===== config.mk =====
export PLATFORM = ihp-sg13g2
export DESIGN_NAME = keypad_event_queue
export DESIGN_NICKNAME = d
export VERILOG_FILES = /design/src/rtl/keypad_event_queue_pkg.sv /design/src/rtl/key_fifo.sv /design/src/rtl/keypad_event_queue.sv
export SDC_FILE = /design/constraint.sdc
export NUM_CORES = 1
export LEC_CHECK = 0
export BUFFER_PORTS_ARGS = -buffer_cell sg13g2_buf_1
export CAP_MARGIN = 10
export CORE_UTILIZATION = 60
export DETAILED_ROUTE_END_ITERATION = 7
export PLACE_DENSITY = 0.82
export SYNTH_ARGS = -nofsm -noshare
export SYNTH_HDL_FRONTEND = slang
export SYNTH_SLANG_ARGS = --single-unit

===== constraint.sdc =====
create_clock -name CLOCK_50 -period 2.8 [get_ports CLOCK_50]
set_input_delay 0.14 -clock CLOCK_50 [delete_from_list [all_inputs] [get_ports CLOCK_50]]
set_output_delay 0.14 -clock CLOCK_50 [all_outputs]
set_load 0.005 [all_outputs]

===== src/rtl/keypad_event_queue_pkg.sv =====
// Keypad bit-order definitions shared by the keypad reader and the event queue.
// pad[15] is row 0 col 0 (code 0); pad[0] is row 3 col 3 (code 15).
package keypad_event_queue_pkg;

  localparam int NUM_KEYS   = 16;
  localparam int KEY_CODE_W = 4;

  typedef logic [KEY_CODE_W-1:0] key_code_t;

  function automatic key_code_t key_code_of(input key_code_t bit_idx);
    return key_code_t'(NUM_KEYS - 1) - bit_idx;
  endfunction

endpackage


===== src/rtl/key_fifo.sv =====
// First-word-fall-through FIFO for key codes; dout reads 0 while empty.
module key_fifo #(
  parameter int DEPTH = 8,
  parameter int W     = 4
) (
  input  logic         CLOCK_50,
  input  logic         reset,
  input  logic         push,
  input  logic [W-1:0] din,
  output logic         full,
  input  logic         pop,
  output logic [W-1:0] dout,
  output logic         empty
);

  localparam int AW = $clog2(DEPTH);

  logic [W-1:0] mem_q [DEPTH];
  logic [AW:0]  wr_q, wr_d;
  logic [AW:0]  rd_q, rd_d;
  logic         do_push, do_pop;

  assign empty   = (wr_q == rd_q);
  assign full    = (wr_q[AW-1:0] == rd_q[AW-1:0]) && (wr_q[AW] != rd_q[AW]);
  assign do_push = push && !full;
  assign do_pop  = pop && !empty;
  assign dout    = empty ? '0 : mem_q[rd_q[AW-1:0]];

  always_comb begin
    wr_d = wr_q;
    rd_d = rd_q;
    if (do_push) wr_d = wr_q + 1'b1;
    if (do_pop)  rd_d = rd_q + 1'b1;
  end

  // NOTE: storage has no reset; the pointers alone define which entries are live.
  always_ff @(posedge CLOCK_50) begin
    if (do_push) mem_q[wr_q[AW-1:0]] <= din;
  end

  // NOTE: state registers use non-blocking assignments so every flop samples pre-edge values.
  always_ff @(posedge CLOCK_50 or posedge reset) begin
    if (reset) begin
      wr_q <= '0;
      rd_q <= '0;
    end else begin
      wr_q <= wr_d;
      rd_q <= rd_d;
    end
  end

endmodule


===== src/rtl/keypad_event_queue.sv =====
// Debounces a raw keypad snapshot per key and queues press events as key codes
// for a valid/ready consumer.
module keypad_event_queue
  import keypad_event_queue_pkg::*;
#(
  parameter int SAMPLE_DIV      = 500000,
  parameter int DEBOUNCE_CYCLES = 3,
  parameter int FIFO_DEPTH      = 8
) (
  input  logic                  CLOCK_50,
  input  logic                  reset,
  input  logic [NUM_KEYS-1:0]   pad,
  output logic                  key_valid,
  output logic [KEY_CODE_W-1:0] key_code,
  input  logic                  key_ready,
  output logic [NUM_KEYS-1:0]   pressed,
  output logic                  overflow
);

  localparam int TICK_W = $clog2(SAMPLE_DIV);
  localparam int CNT_W  = $clog2(DEBOUNCE_CYCLES + 1);

  logic [NUM_KEYS-1:0] pad_meta_q, pad_s_q;
  logic [TICK_W-1:0]   tick_cnt_q, tick_cnt_d;
  logic                tick;
  logic [CNT_W-1:0]    cnt_q [NUM_KEYS];
  logic [CNT_W-1:0]    cnt_d [NUM_KEYS];
  logic [CNT_W-1:0]    cnt_inc;
  logic [NUM_KEYS-1:0] pressed_q, pressed_d;
  logic [NUM_KEYS-1:0] pending_q, pending_d;
  logic                overflow_q, overflow_d;
  logic [NUM_KEYS-1:0] rise, clr_mask;
  key_code_t           sel_idx;
  logic                enc_push;
  logic                fifo_full, fifo_empty;

  assign tick = (tick_cnt_q == TICK_W'(SAMPLE_DIV - 1));

  always_comb begin
    tick_cnt_d = tick ? '0 : tick_cnt_q + 1'b1;
  end

  // NOTE: every comb output gets a default first so no path leaves it unassigned (no latches).
  always_comb begin
    pressed_d = pressed_q;
    cnt_inc   = '0;
    for (int i = 0; i < NUM_KEYS; i++) begin
      cnt_d[i] = cnt_q[i];
      if (tick) begin
        if (pad_s_q[i] != pressed_q[i]) begin
          cnt_inc = cnt_q[i] + 1'b1;
          if (cnt_inc == CNT_W'(DEBOUNCE_CYCLES)) begin
            pressed_d[i] = ~pressed_q[i];
            cnt_d[i]     = '0;
          end else begin
            cnt_d[i] = cnt_inc;
          end
        end else begin
          cnt_d[i] = '0;
        end
      end
    end
  end

  // Highest pending index wins, i.e. lowest key code goes first.
  always_comb begin
    sel_idx  = '0;
    clr_mask = '0;
    for (int i = 0; i < NUM_KEYS; i++) begin
      if (pending_q[i]) sel_idx = key_code_t'(i);
    end
    enc_push = (|pending_q) && !fifo_full;
    if (enc_push) clr_mask[sel_idx] = 1'b1;
  end

  // A new press of a key still pending is merged into it and counted as lost.
  always_comb begin
    rise       = pressed_d & ~pressed_q;
    pending_d  = (pending_q & ~clr_mask) | rise;
    overflow_d = overflow_q | (|(rise & pending_q));
  end

  always_ff @(posedge CLOCK_50 or posedge reset) begin
    if (reset) begin
      pad_meta_q <= '0;
      pad_s_q    <= '0;
      tick_cnt_q <= '0;
      pressed_q  <= '0;
      pending_q  <= '0;
      overflow_q <= 1'b0;
      for (int i = 0; i < NUM_KEYS; i++) cnt_q[i] <= '0;
    end else begin
      pad_meta_q <= pad;
      pad_s_q    <= pad_meta_q;
      tick_cnt_q <= tick_cnt_d;
      pressed_q  <= pressed_d;
      pending_q  <= pending_d;
      overflow_q <= overflow_d;
      for (int i = 0; i < NUM_KEYS; i++) cnt_q[i] <= cnt_d[i];
    end
  end

  key_fifo #(
    .DEPTH (FIFO_DEPTH),
    .W     (KEY_CODE_W)
  ) u_key_fifo (
    .CLOCK_50 (CLOCK_50),
    .reset    (reset),
    .push     (enc_push),
    .din      (key_code_of(sel_idx)),
    .full     (fifo_full),
    .pop      (key_ready),
    .dout     (key_code),
    .empty    (fifo_empty)
  );

  assign key_valid = !fifo_empty;
  assign pressed   = pressed_q;
  assign overflow  = overflow_q;

endmodule


==> results of run 1 <==
## final cells by class
type / instances / area [um^2] / share of cell area (%)
clock buffers: 49 / 1500 / 9.85
clock inverters: 4 / 21.8 / 0.143
inverters: 45 / 245 / 1.60
multi-input cells: 400 / 4780 / 31.3
flip-flops and latches: 156 / 7640 / 50.0
tie cells: 32 / 232 / 1.52
repair buffers: 97 / 849 / 5.56
## stage by stage
step	util, %	cells
3_5_place_dp	63.5	714
2_1_floorplan	-	668
3_3_place_gp	63.5	714
6_report	71.9	783
4_1_cts	71.9	783
5_1_grt	71.9	783
## logic make-up (layout without fill, tap and decap cells)
kind of cell / Yosys count / in the layout / synth area share, %
buffers and inverters: 80 / 195 / 6.01
AO/OA/AOI/OAI: 70 / 70 / 5.03
other: 1 / 32 / 0.0549
multiplexers: 57 / 57 / 9.03
flip-flops: 156 / 156 / 57.8
AND/OR/NAND/NOR: 231 / 231 / 17.5
XOR/XNOR: 42 / 42 / 4.61
## sequential cells by signal (all words and copies together) (netlist names)
register / cells
u_key_fifo.mem_q: 32
pressed: 16
cnt_q: 32
overflow: 1
pending_q: 16
u_key_fifo.wr_q: 4
u_key_fifo.rd_q: 4
pad_s_q: 16
tick_cnt_q: 19
pad_meta_q: 16
## routing by layer
layer   up-vias  global-route usage, %  part of all wire [%]
Metal2     2260                   22.3                    56
Metal3      133                   12.6                    41
Metal4        0                  0.334                   3.6
Metal1     2604                      -                     -
Metal5        -                      0                     0
## path summary, 6_finish.rpt
check	cells past startpoint	startpoint	end	slack [ps]
hold reg to reg	0	pad_meta_q[14]$_DFF_PP0_	pad_s_q[14]$_DFF_PP0_	190
min in group asynchronous	3	reset	cnt_q[17]$_DFFE_PP0P_	150
hold / removal	3	key_ready	u_key_fifo.rd_q[0]$_DFFE_PP0P_	70
max in group asynchronous	6	reset	u_key_fifo.wr_q[0]$_DFFE_PP0P_	1830
setup / recovery	6	pending_q[5]$_DFF_PP0_	u_key_fifo.mem_q[3][1]$_DFFE_PP_	1040
setup reg to reg	6	pending_q[5]$_DFF_PP0_	u_key_fifo.mem_q[3][1]$_DFFE_PP_	1040
## power breakdown
group | switching [mW] | internal [mW] | total, mW
logic | 0.118 | 0.189 | 0.307
clock network | 0.726 | 1.70 | 2.42
registers | 0.0357 | 3.06 | 3.10
total | 0.880 | 4.95 | 5.83
## cell usage in the layout, fill, tap and decap left out, types with 8 or more instances in the layout
cell type,n
buf_1,81
buf_16,16
buf_8,33
dfrbpq_1,156
dlygate4sd3_1,16
inv_1,49
mux2_1,49
mux4_1,8
nand2_1,52
nand2b_1,14
nand3_1,28
nand3b_1,15
nand4_1,22
nor2_1,18
nor2b_1,16
nor3_1,10
o21ai_1,54
or4_1,16
tiehi,32
xnor2_1,19
xor2_1,23
## worst min-delay path, stage by stage
cell and delay (ps):
buf_1 50, nor2b_1 130, xor2_1 70
==> results.yml, run 1 <==
timing:
  setup_tns_ps: 0
  fanout_violations: 1
  finClkSkew_ps: 16.0
  fin_crit_ps: 1760
  hold_slack_ps: 66.6
  setup_viol: 0
  hold_violations: 0
  max_freq_mhz: 569
  finalCritPeriodShare_pct: 62.8
  slew_violations: 0
  worstMarginPinSlew_ps: 430
  finalWorstSetupSlack_ps: 1040
  slew_headroom_pct: 82.9
  rsz0062_at_grt: "no"
yosys:
  yosysMostFrequentCell: "dfrbpq_1"
  ys_warn_count: 1
  syn_avg_cell_area_um2: 20.8
  ys_seq_elements: 156
  synth_ff_type: "dfrbpq_1"
  netlist_area_um2: 13200
  synthTopCellsByArea: "dfrbpq_1, mux2_1, o21ai_1"
  synth_cell_type_count: 36
  yosysTopAreaCellShare_pct: 57.8
  yosysSeqAreaShare_pct: 57.8
  synth_commonest_cells: "dfrbpq_1, o21ai_1, nand2_1"
  netlist_instances: 637
  synth.largest_area_cell: "dfrbpq_1"
critical_path:
  end_kind: "register"
  path_class: "register to register"
  path_max_fanout: 8
  critPathBufInv: 1
  required_ps: 3040
  cp_top_family: "simple AND/OR/NAND/NOR gates"
  slowest_stage: "o21ai_1"
  slowest_delay_ps: 370
  crit_chain: "nor4_1 -> nand3_1 -> o21ai_1 -> buf_1 -> or3_1 -> mux2_1"
  arrival_ps: 2000
  cp-start-kind: "register"
cts:
  cts.htree.levels: 5
  cts_inserted_buffers: 49
  clk_latency_ps: 370
  cts_tree: "done"
  cts.reportedPaths.clkPinSlew_ps: 30
  cts_resized: 0
  cts_sinks: 156
  cts_setup_buffers: 0
  clockRootBuffer: "buf_8"
  clock_path_buffers: 3
  cts_hold_buf: 16
drt:
  wire_per_inst_um: 26.2
  wl_metal2_um: 11400
  antenna_left: 0
  routed_wl_um: 20500
  wl_metal4_um: 731
  via_per_inst: 6.38
  route.metal3.wl_um: 8350
  vias: 4997
  first_pass_iters: 4
  drc: 0
  drt_iter0_drc: 287
outcome:
  status: "complete, but fails checks"
  violations: "fanout limit"
die:
  row_count: 38
  tapCellCount: 0
  die_h_um: 183
  core_um2: 21200
  die-area_um2: 33700
  start_util_pct: 62.3
  fp.dieW_um: 183
  io_pins: 41
placement:
  dpl_cell_area_um2: 13500
  port_buffers: 40
  place_ws_ps: 1080
  finalWeightedCongestion: 0.483
  dpl.hpwl_um: 15000
layout:
  areaGrowthSynthToFinish_pct: 15.5
  fillers: 854
  n_antenna_cell: 0
  drive_above_1_share_pct: 8.17
  final_cell_area_um2: 15300
  final_nets: 800
grt:
  track_usage_pct: 8.54
  grt_pass1_wl_um: 33400
  antenna_found_initial: 0
  grt.overflow.total: 0
  grt_max_degree: 17
  grt_pass1_vias: 5226
pwr:
  leakage_nw: 491
  finalPower_mw: 5.83
  ir_worst_vdd_mv: 5.74
  power_density_nw_per_um2: 382
hold_path:
  min_path_type: "input pin to register"
job:
  cap_violations: 0
No activity file was read; power rests on OpenSTA's default activity.
==> run 2: changes to the inputs <==
- clock period: 2.8 -> 1.75 ns (I/O delays scaled with it)
==> results.yml, run 2 (synthesized netlist as in run 1, its figures left out) <==
outcome:
  status: "complete, but fails checks"
  violations: "fanout limit"
critical_path:
  crit_chain: "xnor2_1 -> nand4_1 -> o21ai_1 -> buf_1 -> nor4_2 -> mux2_1"
  rr_endpoint: "u_key_fifo.mem_q[0][3]$_DFFE_PP_"
  slowest_delay_ps: 300
  setup.worst_path.end: "u_key_fifo.mem_q[0][3]$_DFFE_PP_"
  path_max_fanout: 8
  required_ps: 2000
  path_class: "register to register"
  regToRegSetupSlack_ps: 210
  cp-start-kind: "register"
  worstReg2RegStart: "u_key_fifo.wr_q[0]$_DFFE_PP0P_"
  reg2reg_depth: 6
  end_kind: "register"
  arrival_ps: 1790
  critPathLaunch: "u_key_fifo.wr_q[0]$_DFFE_PP0P_"
  slowest_stage: "nor4_2"
hold_path:
  min_path_type: "input pin to register"
timing:
  finalWorstSetupSlack_ps: 212
  hold_slack_ps: 172
  finClkSkew_ps: 10.7
  slew_violations: 0
  worstMarginPinSlew_ps: 360
  max_freq_mhz: 650
  fanout_violations: 1
  hold_violations: 0
  fin_crit_ps: 1540
  slew_headroom_pct: 85.7
  rsz0062_at_grt: "no"
  setup_viol: 0
  setup_tns_ps: 0
  finalCritPeriodShare_pct: 87.9
drt:
  drt_iter0_drc: 289
  vias: 5171
  wire_per_inst_um: 27.4
  antenna_left: 0
  via_per_inst: 6.51
  route.metal3.wl_um: 8720
  routed_wl_um: 21700
  first_pass_iters: 4
  wl_metal4_um: 811
  wl_metal2_um: 12200
  drc: 0
layout:
  instances_no_fill: 794
  layout_commonest_cell: "dfrbpq_1"
  fin_util_pct: 72.7
  final_cell_mix: "dfrbpq_1, buf_1, o21ai_1, nand2_1, mux2_1"
  final_nets: 811
  drive_above_1_share_pct: 9.07
  n_antenna_cell: 0
  areaGrowthSynthToFinish_pct: 16.7
die:
  die-area_um2: 33700
  core_um2: 21200
  die_h_um: 183
  tapCellCount: 0
  start_util_pct: 62.3
  io_pins: 41
  fp.dieW_um: 183
  row_count: 38
cts:
  cts_inserted_buffers: 49
  cts_sinks: 156
  clockRootBuffer: "buf_8"
  clock_path_buffers: 3
  cts_tree: "done"
  cts.htree.levels: 5
  clk_latency_ps: 370
  cts.reportedPaths.clkPinSlew_ps: 20
pwr:
  ir_worst_vdd_mv: 10.5
  leakage_nw: 487
  power_density_nw_per_um2: 606
placement:
  finalWeightedCongestion: 0.474
  dpl.hpwl_um: 15500
  place_ws_ps: 155
  port_buffers: 40
  dp_cells: 722
grt:
  grt.overflow.total: 0
  grt_max_degree: 17
  grt_pass1_wl_um: 35900
  grt_pass1_vias: 5371
  track_usage_pct: 9.10
  antenna_found_initial: 0
job:
  cap_violations: 0
-- run 2: cell count changes in the layout (fill, tap and decap cells not counted) --
cell           change
buf_2              +4
dlygate4sd3_1      +2
buf_1              +2
inv_1              -1
buf_8              +3
inv_2              +1
-- run 2: timing repair --
action                                  4_1_cts  5_1_grt
resized for setup                             0        1
endpoints found under the hold margin        19        0
endpoints found under the setup margin        0        4
setup buffers                                 0        1
hold buffers                                 18        0
-- run 2: final cells by class --
| class | count | area, um^2 |
|---|---|---|
| Sequential cell | 156 | 7640 |
| Fill cell | 845 | 5810 |
| Multi-Input combinational cell | 400 | 4780 |
| Clock buffer | 49 | 1500 |
| Timing Repair Buffer | 108 | 1000 |
| Inverter | 45 | 247 |
| Tie cell | 32 | 232 |
| Clock inverter | 4 | 21.8 |
-- run 2: worst max-delay path: cells and delay by family, from the launching register on --
family                    cells  cell delay, ps
and+or+nand+nor               2             420
buffers and inverters         1             150
xor gates and xnor gates      1             140
DFF                           1             290
muxes                         1             240
AOI/OAI and AO/OA             1             180
-- run 2: report_power, final --
group	internal (mW)	switching, mW	total [mW]
Clock	2.71	1.18	3.89
Sequential	4.90	0.0528	4.95
Combinational	0.307	0.201	0.508
-- run 2: metrics by stage --
| step | area (um^2) | power [mW] |
|---|---|---|
| after detailed placement | 13600 | 5.47 |
| after global routing | 15400 | 9.59 |
| after global placement | 13600 | 5.46 |
| after CTS | 15400 | 9.38 |
| final | 15400 | 9.35 |
| after floorplan | 13400 | 5.40 |
-- run 2: layer usage --
layer	global-route usage (%)	share of wire, %	vias to the layer above
Metal5	0	0.0092	-
Metal1	-	-	2625
Metal3	13.1	40	143
Metal4	0.0801	3.7	2
Metal2	24.6	56	2401
-- run 2: how the worst min path moves through the flow --
stage,start,endpoint,depth (start not counted)
global route,pad[1],pad_meta_q[1]$_DFF_PP0_,2
floorplan,pad[0],pad_meta_q[0]$_DFF_PP0_,0
CTS,pad[8],pad_meta_q[8]$_DFF_PP0_,2
detailed placement,pad[1],pad_meta_q[1]$_DFF_PP0_,1
finish,pad[1],pad_meta_q[1]$_DFF_PP0_,2
global placement,pad[0],pad_meta_q[0]$_DFF_PP0_,1
==> run 3: changes to the inputs <==
- ABC_AREA: not set -> 1
- CORE_UTILIZATION: 60 -> 35
- PLACE_DENSITY: 0.82 -> not set
==> results.yml, run 3 <==
critical_path:
  arrival_ps: 1850
  reg2reg_depth: 10
  cp-start-kind: "register"
  required_ps: 2000
  path_max_fanout: 4
  regToRegSetupSlack_ps: 140
  rr_endpoint: "tick_cnt_q[18]$_DFF_PP0_"
  critPathLaunch: "tick_cnt_q[0]$_DFF_PP0_"
  end_kind: "register"
  path_class: "register to register"
  worstReg2RegStart: "tick_cnt_q[0]$_DFF_PP0_"
pwr:
  seq_power_share_pct: 53.1
  leakage_nw: 1330
  p_int_mw: 7.78
  p_clk_share_pct: 42.1
  power_density_nw_per_um2: 609
  swShare_pct: 16.6
  ir_worst_vdd_mv: 10.7
  power_frac_comb_pct: 4.8
  power_switching_mw: 1.55
grt:
  grt_max_degree: 17
  grt_pass1_wl_um: 34000
  grt_pass1_vias: 5581
  antenna_found_initial: 0
  grt.overflow.total: 0
  track_usage_pct: 5.62
die:
  row_count: 49
  fp.dieW_um: 225
  io_pins: 41
  tapCellCount: 0
  die-area_um2: 50600
  core_um2: 35100
  die_h_um: 225
  start_util_pct: 36.0
layout:
  layout_commonest_cell: "dfrbpq_1"
  instances_no_fill: 934
  drive_above_1_share_pct: 7.49
  final_nets: 951
  n_antenna_cell: 0
  areaGrowthSynthToFinish_pct: 21.4
  final_cell_mix: "dfrbpq_1, inv_1, buf_1, nand2_1, a21oi_1"
cts:
  clockRootBuffer: "buf_8"
  cts_sinks: 156
  clock_path_buffers: 3
  clk_latency_ps: 370
  cts.htree.levels: 5
  cts_inserted_buffers: 49
  cts_tree: "done"
  cts.reportedPaths.clkPinSlew_ps: 30
drt:
  wire_per_inst_um: 22.5
  drc: 0
  antenna_left: 0
  first_pass_iters: 4
  drt_iter0_drc: 283
  vias: 5378
  via_per_inst: 5.76
  routed_wl_um: 21000
yosys:
  synthTopCellsByArea: "dfrbpq_1, a21oi_1, nand2_1"
  yosysTopAreaCellShare_pct: 60.5
  ys_seq_elements: 156
  netlist_instances: 747
  synth_ff_type: "dfrbpq_1"
  yosysMostFrequentCell: "dfrbpq_1"
  yosysSeqAreaShare_pct: 60.5
  ys_warn_count: 1
  netlist_area_um2: 12600
  syn_avg_cell_area_um2: 16.9
  synth_cell_type_count: 27
  synth.largest_area_cell: "dfrbpq_1"
  synth_commonest_cells: "dfrbpq_1, inv_1, nand2_1"
timing:
  fanout_violations: 1
  slew_headroom_pct: 82.4
  fin_crit_ps: 1610
  rsz0062_at_grt: "yes"
  slew_violations: 0
  setup_tns_ps: 0
  setup_viol: 0
  max_freq_mhz: 622
  worstMarginPinSlew_ps: 442
  finalCritPeriodShare_pct: 91.9
  finClkSkew_ps: 8.17
  hold_violations: 0
placement:
  dp_cells: 859
  port_buffers: 40
  dpl.hpwl_um: 15400
  finalWeightedCongestion: 0.476
outcome:
  violations: "fanout limit"
  status: "complete, but fails checks"
job:
  cap_violations: 0
hold_path:
  min_path_type: "input pin to async pin"
==> run 3: kinds of logic after synthesis <==
logic type             count (synthesis)  synth area share (%)
flip-flops                           156                  60.5
multiplexers                          10                  1.44
AND/OR/NAND/NOR                      280                  18.3
AO/OA/AOI/OAI                        152                  11.2
buffers and inverters                121                  5.48
XOR/XNOR                              27                  3.10
other                                  1                0.0574
==> run 3: layer usage <==
| layer | global-route usage, % | routed length [um] |
|---|---|---|
| Metal5 | 0 | 15 |
| Metal4 | 0 | 310 |
| Metal3 | 9.43 | 9480 |
| Metal2 | 13.5 | 11200 |
==> run 3: area by class of cell <==
type                       instances  area, um^2
fill                            2089       19800
inverter                         102         557
multi-input combinational        469        4310
sequential                       156        7640
clock inverter                     4        21.8
timing repair buffer             122        1070
tie                               32         232
clock buffer                      49        1500
==> run 3: worst max path at each step <==
stage	end	slack [ps]	depth (start not counted)
after floorplan	tick_cnt_q[18]$_DFF_PP0_	280	9
after global placement	overflow$_DFF_PP0_	170	14
after global routing	overflow$_DFF_PP0_	-40	14
after detailed placement	tick_cnt_q[18]$_DFF_PP0_	140	9
after CTS	tick_cnt_q[18]$_DFF_PP0_	90	9
final	tick_cnt_q[18]$_DFF_PP0_	140	10
==> run 3: metrics by stage <==
step	hold slack (ps)	util, %	setup slack (ps)	instance area [um^2]	power [mW]
6_report	107	43.7	143	15300	9.33
5_1_grt	99.5	43.7	-40.6	15300	9.59
4_1_cts	90.9	43.5	86.5	15300	9.36
3_5_place_dp	171	38.4	141	13500	5.41
3_3_place_gp	171	38.4	166	13500	5.40
2_1_floorplan	120	-	275	12900	5.26
==> run 3: timing repair <==
action | in CTS | in global routing
hold buffers | 17 | 0
endpoints found under the hold margin | 18 | 0
resized for setup | 0 | 4
setup buffers | 0 | 5
setup endpoints to repair | 0 | 6
==> run 3: critical path, cell delays in order (launching register included) <==
cell	delay (ps)
dfrbpq_1	220
nand3_1	160
nor3_2	150
nand4_1	170
nor3_2	130
nand4_1	110
buf_2	110
nor3_2	140
nand3_1	160
nand2b_2	50
nor2b_2	90
==> run 3: power groups by stage <==
stage	clock network [mW]	logic, mW	registers (mW)
floorplan	0	0.306	4.96
global placement	0	0.408	4.99
global route	4.13	0.495	4.96
detailed placement	0	0.414	4.99
finish	3.93	0.447	4.95
CTS	3.96	0.440	4.95
